==> config.mk <==
export PLATFORM = ihp-sg13g2
export DESIGN_NAME = serial_subtractor
export DESIGN_NICKNAME = d
export VERILOG_FILES = /design/src/rtl/serial_subtractor.sv
export SDC_FILE = /design/constraint.sdc
export NUM_CORES = 1
export LEC_CHECK = 0
export BUFFER_PORTS_ARGS = -buffer_cell sg13g2_buf_2
export CORE_UTILIZATION = 50
export DETAILED_ROUTE_END_ITERATION = 12
export GPL_ROUTABILITY_DRIVEN = 0
export GPL_TIMING_DRIVEN = 0
export PLACE_DENSITY = 0.77
export SYNTH_ARGS = -nofsm -noshare
export SYNTH_HDL_FRONTEND = slang
export SYNTH_SLANG_ARGS = --single-unit
==> constraint.sdc <==
create_clock -name clk -period 1.15 [get_ports clk]
set_clock_uncertainty 0.05 [all_clocks]
set_input_delay 0.0575 -clock clk [delete_from_list [all_inputs] [get_ports clk]]
set_output_delay 0.0575 -clock clk [all_outputs]
set_load 0.03 [all_outputs]
==> src/rtl/serial_subtractor.sv <==
// Bit-serial LSB-first subtractor: {bout,diff} = a - b - bin, one bit per clock, with
// valid/ready handshakes on both sides. Define SERIAL_SUB_OVF_EN to add the signed-overflow port ovf.
module serial_subtractor #(
  parameter int WIDTH = 8
) (
  input  logic             clk,
  input  logic             rst,
  input  logic             in_valid,
  output logic             in_ready,
  input  logic [WIDTH-1:0] a,
  input  logic [WIDTH-1:0] b,
  input  logic             bin,
  output logic             out_valid,
  input  logic             out_ready,
  output logic [WIDTH-1:0] diff,
  output logic             bout,
  output logic             busy
`ifdef SERIAL_SUB_OVF_EN
  ,
  output logic             ovf
`endif
);

  localparam int CW = $clog2(WIDTH) + 1;

  typedef enum logic [1:0] {
    IDLE,
    SHIFT,
    DONE
  } stateT;

  stateT            state;
  stateT            nextState;
  logic [CW-1:0]    count;
  logic             borrow;
  logic [WIDTH-1:0] aSh;
  logic [WIDTH-1:0] bSh;
  logic [WIDTH-1:0] diffSh;

  logic             x;
  logic             y;
  logic             d;
  logic             borrowNext;
  logic             lastStep;
  logic [WIDTH-1:0] diffShNext;

  // One full-subtractor cell applied to the current LSBs and the registered borrow.
  assign x          = aSh[0];
  assign y          = bSh[0];
  assign d          = x ^ y ^ borrow;
  assign borrowNext = (~x & y) | (~(x ^ y) & borrow);
  assign diffShNext = {d, diffSh[WIDTH-1:1]};
  assign lastStep   = (count == CW'(WIDTH - 1));

  assign in_ready  = (state == IDLE);
  assign out_valid = (state == DONE);
  assign busy      = (state != IDLE);

  always_comb begin
    // NOTE: default first so no path through the case leaves nextState unassigned (no latch).
    nextState = state;
    case (state)
      IDLE:    if (in_valid)  nextState = SHIFT;
      SHIFT:   if (lastStep)  nextState = DONE;
      DONE:    if (out_ready) nextState = IDLE;
      default: nextState = IDLE;
    endcase
  end

  // NOTE: sequential state uses non-blocking assignments so every register samples pre-edge values.
  always_ff @(posedge clk) begin
    if (rst) begin
      state  <= IDLE;
      count  <= '0;
      borrow <= 1'b0;
      aSh    <= '0;
      bSh    <= '0;
      diffSh <= '0;
      diff   <= '0;
      bout   <= 1'b0;
`ifdef SERIAL_SUB_OVF_EN
      ovf    <= 1'b0;
`endif
    end else begin
      state <= nextState;
      case (state)
        IDLE: begin
          if (in_valid) begin
            aSh    <= a;
            bSh    <= b;
            borrow <= bin;
            count  <= '0;
          end
        end
        SHIFT: begin
          borrow <= borrowNext;
          diffSh <= diffShNext;
          aSh    <= aSh >> 1;
          bSh    <= bSh >> 1;
          count  <= count + 1'b1;
          if (lastStep) begin
            diff <= diffShNext;
            bout <= borrowNext;
`ifdef SERIAL_SUB_OVF_EN
            // On the final step x/y are the captured operand MSBs and d is the result MSB.
            ovf  <= (x ^ y) & (x ^ d);
`endif
          end
        end
        default: ;
      endcase
    end
  end

endmodule

======== Word-level counts from Yosys, hierarchy flattened ========
Index checks and enable logic that the tools add are counted.
word-level totals
  flip-flop bits (word level) ............. 40
  input bits .............................. 21
  output and inout bits ................... 12
  word-level logic and storage cells ...... 40
operators by class
  add/sub/neg operators ................... 1
  equality and inequality tests ........... 6
  mux-type cells .......................... 12
  bitwise operators ....................... 7
  reduce and logical (&&, ||, !) cells .... 6
operators by type and width
  cell                                           count
  one-hot mux 8 bit (2 select lines)             2
  2-to-1 mux 8 bit                               2
  one-hot mux 4 bit (2 select lines)             1
  2-to-1 mux 2 bit                               3
  one-hot mux 2 bit (3 select lines)             1
  adder 4 x 1 -> 4 bit, second input constant    1
  == test 4 x 3 -> 1 bit, second input constant  1
  2-to-1 mux 4 bit                               1
  != test 2 bit, second input constant           2
  AND reduction 2 bit                            2
  nonzero test 2 bit                             2
  AND reduction 3 bit                            1
  AND 1 bit                                      2
  == test 2 x 1 -> 1 bit, second input constant  1
  == test 2 bit, second input constant           1
  zero test 2 bit                                1
  != test 2 x 1 -> 1 bit, second input constant  1
  NOT 1 bit                                      2
  one-hot mux 1 bit (2 select lines)             1
  bitwise XOR 1 bit                              2
  2-to-1 mux 1 bit                               1
  bitwise OR 1 bit                               1

======== Depth between registers and ports, before layout ========
Gate-level depths: netlist of the first run.
  word-level depth ........................ 5
  mapped depth ............................ 7
  mapped depth without buffers ............ 4

======== Worst setup path after synthesis of the first run ========
OpenSTA, ideal clock, no wires.
  path type ............................... reg2reg
  start point ............................. reg count[1]
  end point ............................... reg bout
  library setup time ...................... 125 ps
  data arrival time ....................... 754 ps
  required time ........................... 975 ps
  setup slack ............................. 220 ps
  stages on the path, launching flop included .. 5
  buffers on the path ..................... 0
  clock period less this slack ............ 930 ps
  cell sequence ........................... dfrbpq_1 -> nand3_1 -> nor3_2 -> and2_1 -> nor3_2
on the way
  word-level cells in the longest chain between the ends .. 2
ends and longest elaborated chain
  item                                  line  RTL
  start: declaration                    34    logic [CW-1:0] count;
  start signal: assignment              100   count <= count + 1'b1;
  == test 4 x 3 -> 1 bit                53    assign lastStep = (count == CW'(WIDTH - 1));
  AND reduction 2 bit (no source line)  -
  end signal: assignment                103   bout <= borrowNext;
  end: declaration                      16    output logic bout,
Every way passes these cells.
A chain may end at the register's enable or synchronous reset.

======== Final worst setup path of the first run ========
  start point ............................. reg state[0]
  end point ............................... reg aSh[5]
on the way
  word-level cells in the longest chain between the ends .. 3
  elaborated cells between the ends (all ways) .. 6
  those cells by class .................... eq/ne: 2; mux: 1; reduce/logical: 3
ends and longest elaborated chain
  item                                                                         line  RTL
  start: declaration                                                           32    stateT state;
  start signal: assignment                                                     85    state <= nextState;
  == test 2 x 1 -> 1 bit / zero test 2 bit (equally long branches)             86    case (state)
  nonzero test 2 bit (no source line) / != test 2 bit (equally long branches)  -
  AND reduction 2 bit (no source line)                                         -
  end signal: assignment                                                       98    aSh <= aSh >> 1;
  end: declaration                                                             36    logic [WIDTH-1:0] aSh;
Parallel ways exist; a longest one is shown, timed or not.

==> results of run 1 <==
## kinds of logic after synthesis
group	share of synthesized area, %
AO/OA/AOI/OAI	7.636
XOR/XNOR	0.8151
buffers and inverters	5.655
flip-flops	53.65
multiplexers	7.642
other	0.2038
AND/OR/NAND/NOR	24.40
## state kept, by name (all words and copies together) (netlist names)
name / count
count: 4
diffSh: 7
diff: 8
state: 2
bSh: 8
aSh: 8
borrow: 1
bout: 1
## synthesized netlist by cell type, drive strengths merged, types with 2 or more instances
cell type and n:
dfrbpq 39, nor2 37, nand2 33, a21oi 19, nor3 18, mux2 15, buf 13, nand2b 6
a22oi 5, nor2b 5, o21ai 5, and2 3, inv 3, nand3 2, or2 2, xnor2 2
## how the worst min path moves through the flow
stage	start	end	slack, ns	depth (start not counted)
2_1_floorplan	out_ready	state[1]$_SDFFE_PP0P_	0.15	2
3_3_place_gp	out_ready	state[1]$_SDFFE_PP0P_	0.21	3
3_5_place_dp	rst	state[0]$_SDFFE_PP0P_	0.18	2
4_1_cts	bin	borrow$_SDFFE_PP0P_	0.04	4
5_1_grt	bin	borrow$_SDFFE_PP0P_	0.04	4
6_report	bin	borrow$_SDFFE_PP0P_	0.04	4
## layer usage
layer | part of all wire, % | track usage (%)
Metal2 | 57 | 16.78
Metal3 | 41 | 9.848
Metal4 | 2.6 | 0
Metal5 | 0 | 0
## timing repair
action / in CTS / in global routing
hold buffers: 2 / 0
endpoints found under the setup margin: 37 / 23
pin swaps: 5 / 2
hold endpoints to repair: 7 / 0
gates resized for setup: 25 / 11
setup buffers: 4 / 3
## through the flow
stage	power, W	area [um2]	setup WS [ns]
2_1_floorplan	0.002115	3837	0.2203
3_3_place_gp	0.002170	4119	0.02764
3_5_place_dp	0.002186	4213	-0.4214
4_1_cts	0.002793	4527	0.005117
5_1_grt	0.002889	4594	-0.02645
6_report	0.002791	4594	0.04599
## layout make-up
| type | instances | share of cell area, % |
|---|---|---|
| plain buffers | 12 | 3.712 |
| inverters | 3 | 0.3555 |
| tie cells | 39 | 6.161 |
| flip-flops and latches | 39 | 41.63 |
| repair buffers | 53 | 12.52 |
| clock buffers | 9 | 2.844 |
| clock inverters | 1 | 0.1185 |
| multi-input cells | 153 | 32.66 |
## power groups by stage
stage	clock [W]	combinational [W]	sequential (W)
global route	0.000646	0.000314	0.00193
floorplan	0	0.000177	0.00194
global placement	0	0.000226	0.00194
CTS	0.000594	0.000274	0.00192
finish	0.000578	0.000286	0.00193
detailed placement	0	0.000240	0.00195
## critical path: cells and delay by family, from the launching register on
kind | cells | cell delay (ns)
AND/OR/NAND/NOR | 4 | 0.26
flip-flops | 1 | 0.19
buffers and inverters | 6 | 0.47
==> flow_metrics.tcl, run 1 <==
set metrics [dict create \
    status "complete, no violations" \
    drt_wl_total_mm 6.353 \
    period_share_pct 96.00 \
    io_buffer_count 31 \
    critPathMostFrequentCell "buf_8" \
    final_antenna_net_count 0 \
    final_cell_mix "tiehi, dfrbpq_1, buf_2" \
    worstReg2RegEnd "aSh[5]$_SDFFE_PP0P_" \
    nWellTaps 0 \
    cp-start-kind "register" \
    cts_tree "built" \
    vias_per_cell 5.155 \
    yosysWarnings 1 \
    min_path_type "in2reg" \
    ir_drop_mv 5.325 \
    clkTransAtPathRegs_ns 0.04 \
    area_delta_synth_final_pct 28.99 \
    maxCapViolations 0 \
    vias 1593 \
    cpPeakStageDelay_ns 0.19 \
    core_region_area_um2 6668 \
    intPower_w 0.002341 \
    avgSynthCellArea_um2 17.04 \
    clk_latency_ns 0.22 \
    fin_setup_tns_ns 0 \
    io_pins 33 \
    crit_end "aSh[5]$_SDFFE_PP0P_" \
    drc_errors 0 \
    fmax_mhz 905.8 \
    swShare_pct 16.10 \
    synth_seq_cells 39 \
    worstPathRequired_ns 1.19 \
    num_rows 21 \
    critical_path_class "reg2reg" \
    synth_top_cell_by_area "dfrbpq_1" \
    drive_gt1_share_pct 23.95 \
    r2r-start "state[0]$_SDFFE_PP0P_" \
    seq_power_share_pct 69.0 \
    netlist_area_um2 3562 \
    yosysSeqAreaShare_pct 53.65 \
    clk_path_buf_depth 2 \
    worst_slew_pin_slew_ns 0.2090 \
    fin_cells 309 \
    dpl.cell_count 291 \
    worstRegToRegCells 10 \
    grt_pass1_wl_mm 9.993 \
    nets 331 \
    drtIter0Drc 84 \
    maxSlewViolCount 0 \
    power_frac_clock_pct 20.7 \
    synthTopCellsByArea "dfrbpq_1, mux2_1, nor2_1" \
    dr_wl_metal4_um 167 \
    antenna_found_initial 0 \
    die_x_um 119.4 \
    fin_hold_ws_ns 0.04347 \
    fillers 312 \
    p_leak_nw 157.1 \
    cts.sinks 39 \
    synth.distinct_cells 23 \
    drv_fanout 0 \
    critPathLaunch "state[0]$_SDFFE_PP0P_" \
    cts_buffers 9 \
    path_cells "buf_8 > buf_8 > nor2_2 > or2_1 > buf_8 > buf_8 > buf_8 > buf_8 > nor2_1 > nor3_2" \
    h-tree-depth 3 \
    p_per_area_nw_per_um2 607.5 \
    reg2reg_slack_ns 0.05 \
    grt_pass1_vias 1655 \
    max_slew_margin_pct 91.67 \
    syn_inst 209 \
    p_switching_w 0.0004493 \
    clockRootBuffer "buf_4" \
    wl_metal2_mm 3.590 \
    dieArea_um2 14260 \
    cp_max_fo 8 \
    endpoint_kind "register" \
    synth_flop_cell "dfrbpq_1" \
    final_common_cell "tiehi" \
    dpl.hpwl_mm 4.693 \
    pwr-share-comb_pct 10.3 \
    finish.utilization_pct 68.90 \
    final_hold_viol_count 0 \
    setup_viol 0 \
    wl_per_cell_um 20.56 \
    synth_top_area_share_pct 53.65 \
    dr.pass1.iters 4 \
    start_util_pct 53.41 \
    period_needed_ns 1.104 \
    multi_input_area_um2 1501 \
    dr_wl_metal3_mm 2.595 \
    seq_area_um2 1912 \
    crit_arrival_ns 1.15 \
    grt_usage_pct 6.448 \
    overflow 0 \
    n_antenna_cell 0 \
    slowest_stage "dfrbpq_2" \
    grt_max_degree 9 \
    die_h_um 119.4 \
]
Note: power is estimated with default switching activity, not from simulation.
==> run 2: changes to the inputs <==
Settings changed: RECOVER_POWER set to 100.
==> flow_metrics.tcl, run 2 (synthesis gave the netlist of run 1 again) <==
set metrics [dict create \
    die_x_um 119.4 \
    overflow 0 \
    grt_pass1_wl_mm 9.993 \
    clk_path_buf_depth 2 \
    dieArea_um2 14260 \
    cpPeakStageDelay_ns 0.19 \
    cts_tree "built" \
    p_per_area_nw_per_um2 611.1 \
    core_region_area_um2 6668 \
    nets 331 \
    h-tree-depth 3 \
    drt_wl_total_mm 6.351 \
    critical_path_class "reg2reg" \
    critPathMostFrequentCell "buf_8" \
    cp_max_fo 8 \
    cp.buffers_inverters 6 \
    final_antenna_net_count 0 \
    grt_pass1_vias 1655 \
    nWellTaps 0 \
    vias_per_cell 5.162 \
    num_rows 21 \
    crit_arrival_ns 1.15 \
    maxCapViolations 0 \
    drtIter0Drc 80 \
    clockRootBuffer "buf_4" \
    dr.pass1.iters 4 \
    finish.utilization_pct 68.44 \
    grt_max_degree 9 \
    endpoint_kind "register" \
    period_share_pct 95.98 \
    n_antenna_cell 0 \
    setup_viol 0 \
    drc_errors 0 \
    cp-start-kind "register" \
    final_cell_mix "tiehi, dfrbpq_1, nand2_1" \
    drive_gt1_share_pct 21.04 \
    dp_slack_ns -0.4214 \
    vias 1595 \
    fin_ws_ns 0.04622 \
    multi_input_area_um2 1501 \
    maxSlewViolCount 0 \
    slowest_stage "dfrbpq_2" \
    area_delta_synth_final_pct 28.12 \
    io_pins 33 \
    cts.sinks 39 \
    die_h_um 119.4 \
    path_cells "buf_8 > buf_8 > nor2_2 > or2_1 > buf_8 > buf_8 > buf_8 > buf_8 > nor2_1 > nor3_2" \
    p_leak_nw 157.8 \
    worstPathRequired_ns 1.20 \
    dpl.hpwl_mm 4.693 \
    min_path_type "in2reg" \
    final_common_cell "tiehi" \
    period_needed_ns 1.104 \
    seq_area_um2 1912 \
    status "complete, no violations" \
    start_util_pct 53.41 \
    crit_family "buffers and inverters" \
    clk_latency_ns 0.22 \
    clkTransAtPathRegs_ns 0.04 \
    top_regs "aSh x8, bSh x8, diff x8" \
    fmax_mhz 906.0 \
    total_power_w 0.002789 \
    cts_buffers 9 \
    drv_fanout 0 \
    io_buffer_count 31 \
    grt_usage_pct 6.448 \
    ir_drop_mv 5.375 \
    final_hold_viol_count 0 \
    worst_slew_pin_slew_ns 0.2090 \
    fillers 314 \
    wl_per_cell_um 20.55 \
    antenna_found_initial 0 \
    max_slew_margin_pct 91.67 \
]
-- run 2: power breakdown --
| group | switching (W) | internal, W |
|---|---|---|
| Sequential | 0.0000252 | 0.00190 |
| Combinational | 0.000135 | 0.000148 |
| Clock | 0.000290 | 0.000289 |
-- run 2: area by class of cell --
type / count / share of cell area [%]
Sequential cell: 39 / 41.91
Timing Repair Buffer: 53 / 12.25
Inverter: 3 / 0.3579
Multi-Input combinational cell: 153 / 32.88
Tie cell: 39 / 6.203
Clock buffer: 9 / 2.863
Clock inverter: 1 / 0.1193
Buffer: 12 / 3.419
-- run 2: through the flow --
stage | cells | instance area (um2) | hold WS [ns] | TNS, ns
3_5_place_dp | 291 | 4213 | 0.1770 | -6.210
3_3_place_gp | 278 | 4119 | 0.2110 | 0
5_1_grt | 309 | 4563 | 0.04403 | -0.02610
6_report | 309 | 4563 | 0.04122 | 0
2_1_floorplan | 247 | 3837 | 0.1473 | 0
4_1_cts | 307 | 4527 | 0.04124 | 0
-- run 2: worst paths after layout --
kind                     startpoint              endpoint  slack [ns]  cells after the start
max           state[0]$_SDFFE_PP0P_   aSh[5]$_SDFFE_PP0P_        0.05                     10
min                             bin   borrow$_SDFFE_PP0P_        0.04                      4
min reg2reg  diffSh[1]$_SDFFE_PP0P_  diff[0]$_SDFFE_PP0P_        0.25                      2
max reg2reg   state[0]$_SDFFE_PP0P_   aSh[5]$_SDFFE_PP0P_        0.05                     10
-- run 2: per-layer routing --
layer	vias to the layer above	global-route usage, %	wire length [um]
Metal4	0	0	101
Metal3	27	9.848	2603
Metal5	-	0	0
Metal2	680	16.78	3646
Metal1	888	-	-
-- run 2: repair_timing --
action,in CTS,in global routing
gates resized for setup,25,11
setup endpoints to repair,37,23
hold buffers,2,0
endpoints found under the hold margin,7,0
pin swaps,5,2
setup buffers,4,3
-- run 2: tightest hold or removal path, cell delays in order --
cell     delay (ns)
buf_2          0.06
nand3_1        0.03
and2_1         0.08
a21oi_1        0.05
==> run 3: changes to the inputs <==
Settings changed: BUFFER_PORTS_ARGS -buffer_cell sg13g2_buf_2 to unset, DONT_BUFFER_PORTS set to 1, GPL_TIMING_DRIVEN 0 to unset, PLACE_DENSITY 0.77 to 0.72.
==> flow_metrics.tcl, run 3 (synthesis gave the netlist of run 1 again) <==
set metrics [dict create \
    grt_max_degree 40 \
    fin_cells 284 \
    drv_fanout 0 \
    critPathLaunch "count[1]$_SDFFE_PP0P_" \
    p_per_area_nw_per_um2 649.9 \
    grt_pass1_vias 1621 \
    clk_path_buf_depth 2 \
    clk_latency_ns 0.23 \
    dieArea_um2 14260 \
    cp_max_fo 6 \
    seq_power_share_pct 70.3 \
    nets 306 \
    cts_tree "built" \
    dpl.cell_count 254 \
    wl_per_cell_um 20.58 \
    grt_usage_pct 6.123 \
    status "complete, no violations" \
    top_regs "aSh x8, bSh x8, diff x8" \
    p_leak_nw 170.6 \
    swShare_pct 15.99 \
    dpl.hpwl_mm 4.194 \
    antenna_found_initial 0 \
    drc_errors 0 \
    drt_wl_total_mm 5.845 \
    num_rows 21 \
    start_util_pct 53.41 \
    io_buffer_count 0 \
    drtIter0Drc 34 \
    fmax_mhz 948.5 \
    cp-start-kind "register" \
    grt_pass1_wl_mm 9.554 \
    drive_gt1_share_pct 6.338 \
    min_path_type "in2reg" \
    maxSlewViolCount 0 \
    worstPathRequired_ns 1.20 \
    ir_drop_mv 5.624 \
    power_frac_clock_pct 21.4 \
    cts.sinks 39 \
    period_share_pct 91.68 \
    endpoint_kind "register" \
    finish.utilization_pct 63.21 \
    r2r-start "count[1]$_SDFFE_PP0P_" \
    setup_viol 0 \
    final_hold_viol_count 0 \
    nWellTaps 0 \
    cts_buffers 9 \
    final_cell_mix "dfrbpq_1, tiehi, nor2_1" \
    intPower_w 0.002301 \
    h-tree-depth 3 \
    worst_slew_pin_slew_ns 0.1698 \
    clkTransAtPathRegs_ns 0.04 \
    final_antenna_net_count 0 \
    die_h_um 119.4 \
    io_pins 33 \
    die_x_um 119.4 \
    vias_per_cell 5.398 \
    hp-start "b[0]" \
    maxCapViolations 0 \
    rsz0062_at_grt "false" \
    vias 1533 \
    p_switching_w 0.0004380 \
    max_slew_margin_pct 93.23 \
    fin_setup_tns_ns 0 \
    core_region_area_um2 6668 \
    critical_path_class "reg2reg" \
    dr.pass1.iters 4 \
    overflow 0 \
    pwr-share-comb_pct 8.3 \
    period_needed_ns 1.054 \
    n_antenna_cell 0 \
    area_delta_synth_final_pct 18.34 \
    clockRootBuffer "buf_4" \
    crit_arrival_ns 1.10 \
]
==> run 3: area by class of cell <==
| class | instances | area (um2) |
|---|---|---|
| clock buffers | 9 | 130.6 |
| clock inverters | 1 | 5.443 |
| fillers | 356 | 2453 |
| inverters | 3 | 16.33 |
| multi-input cells | 153 | 1435 |
| flip-flops and latches | 39 | 1911 |
| tie cells | 39 | 283.0 |
| repair buffers | 40 | 433.6 |
==> run 3: final timing paths <==
kind                          end  slack (ns)  cells past startpoint
max          diff[0]$_SDFFE_PP0P_         0.1                      5
min           bSh[0]$_SDFFE_PP0P_        0.01                      3
max reg2reg  diff[0]$_SDFFE_PP0P_         0.1                      5
min reg2reg  diff[0]$_SDFFE_PP0P_        0.26                      2
==> run 3: layer usage <==
layer,vias to the layer above,GRT usage (%),routed length [um]
Metal1,835,-,-
Metal2,678,15.65,3215
Metal5,-,0,0
Metal4,0,0,70
Metal3,20,9.570,2559
==> run 3: power groups by stage <==
stage | Sequential [W] | Clock (W) | Combinational, W
floorplan | 0.00194 | 0 | 0.000177
global placement | 0.00194 | 0 | 0.000174
detailed placement | 0.00195 | 0 | 0.000177
CTS | 0.00192 | 0.000603 | 0.000215
global route | 0.00193 | 0.000663 | 0.000257
finish | 0.00193 | 0.000587 | 0.000227
==> run 3: critical path, stage by stage (launching register included) <==
cell and delay [ns]:
dfrbpq_1 0.22, nand3_1 0.16, nor3_1 0.16, buf_1 0.18, nand2_1 0.08, a21oi_1 0.07
==> run 3: per-stage QoR <==
stage	worst slack [ns]	instance area [um2]	hold slack (ns)	total power, W
6_report	0.09568	4215	0.01358	0.002739
5_1_grt	0.01093	4215	0.006336	0.002846
4_1_cts	0.07299	4140	0.003581	0.002742
3_5_place_dp	0.1120	3808	0.07883	0.002123
3_3_place_gp	0.1309	3808	0.07791	0.002119
2_1_floorplan	0.2203	3837	0.1473	0.002115
==> run 3: timing repair <==
| item | CTS | global route |
|---|---|---|
| setup buffers | 0 | 0 |
| resized for setup | 0 | 3 |
| hold buffers | 12 | 2 |
| setup endpoints to repair | 0 | 3 |
| endpoints found under the hold margin | 39 | 2 |
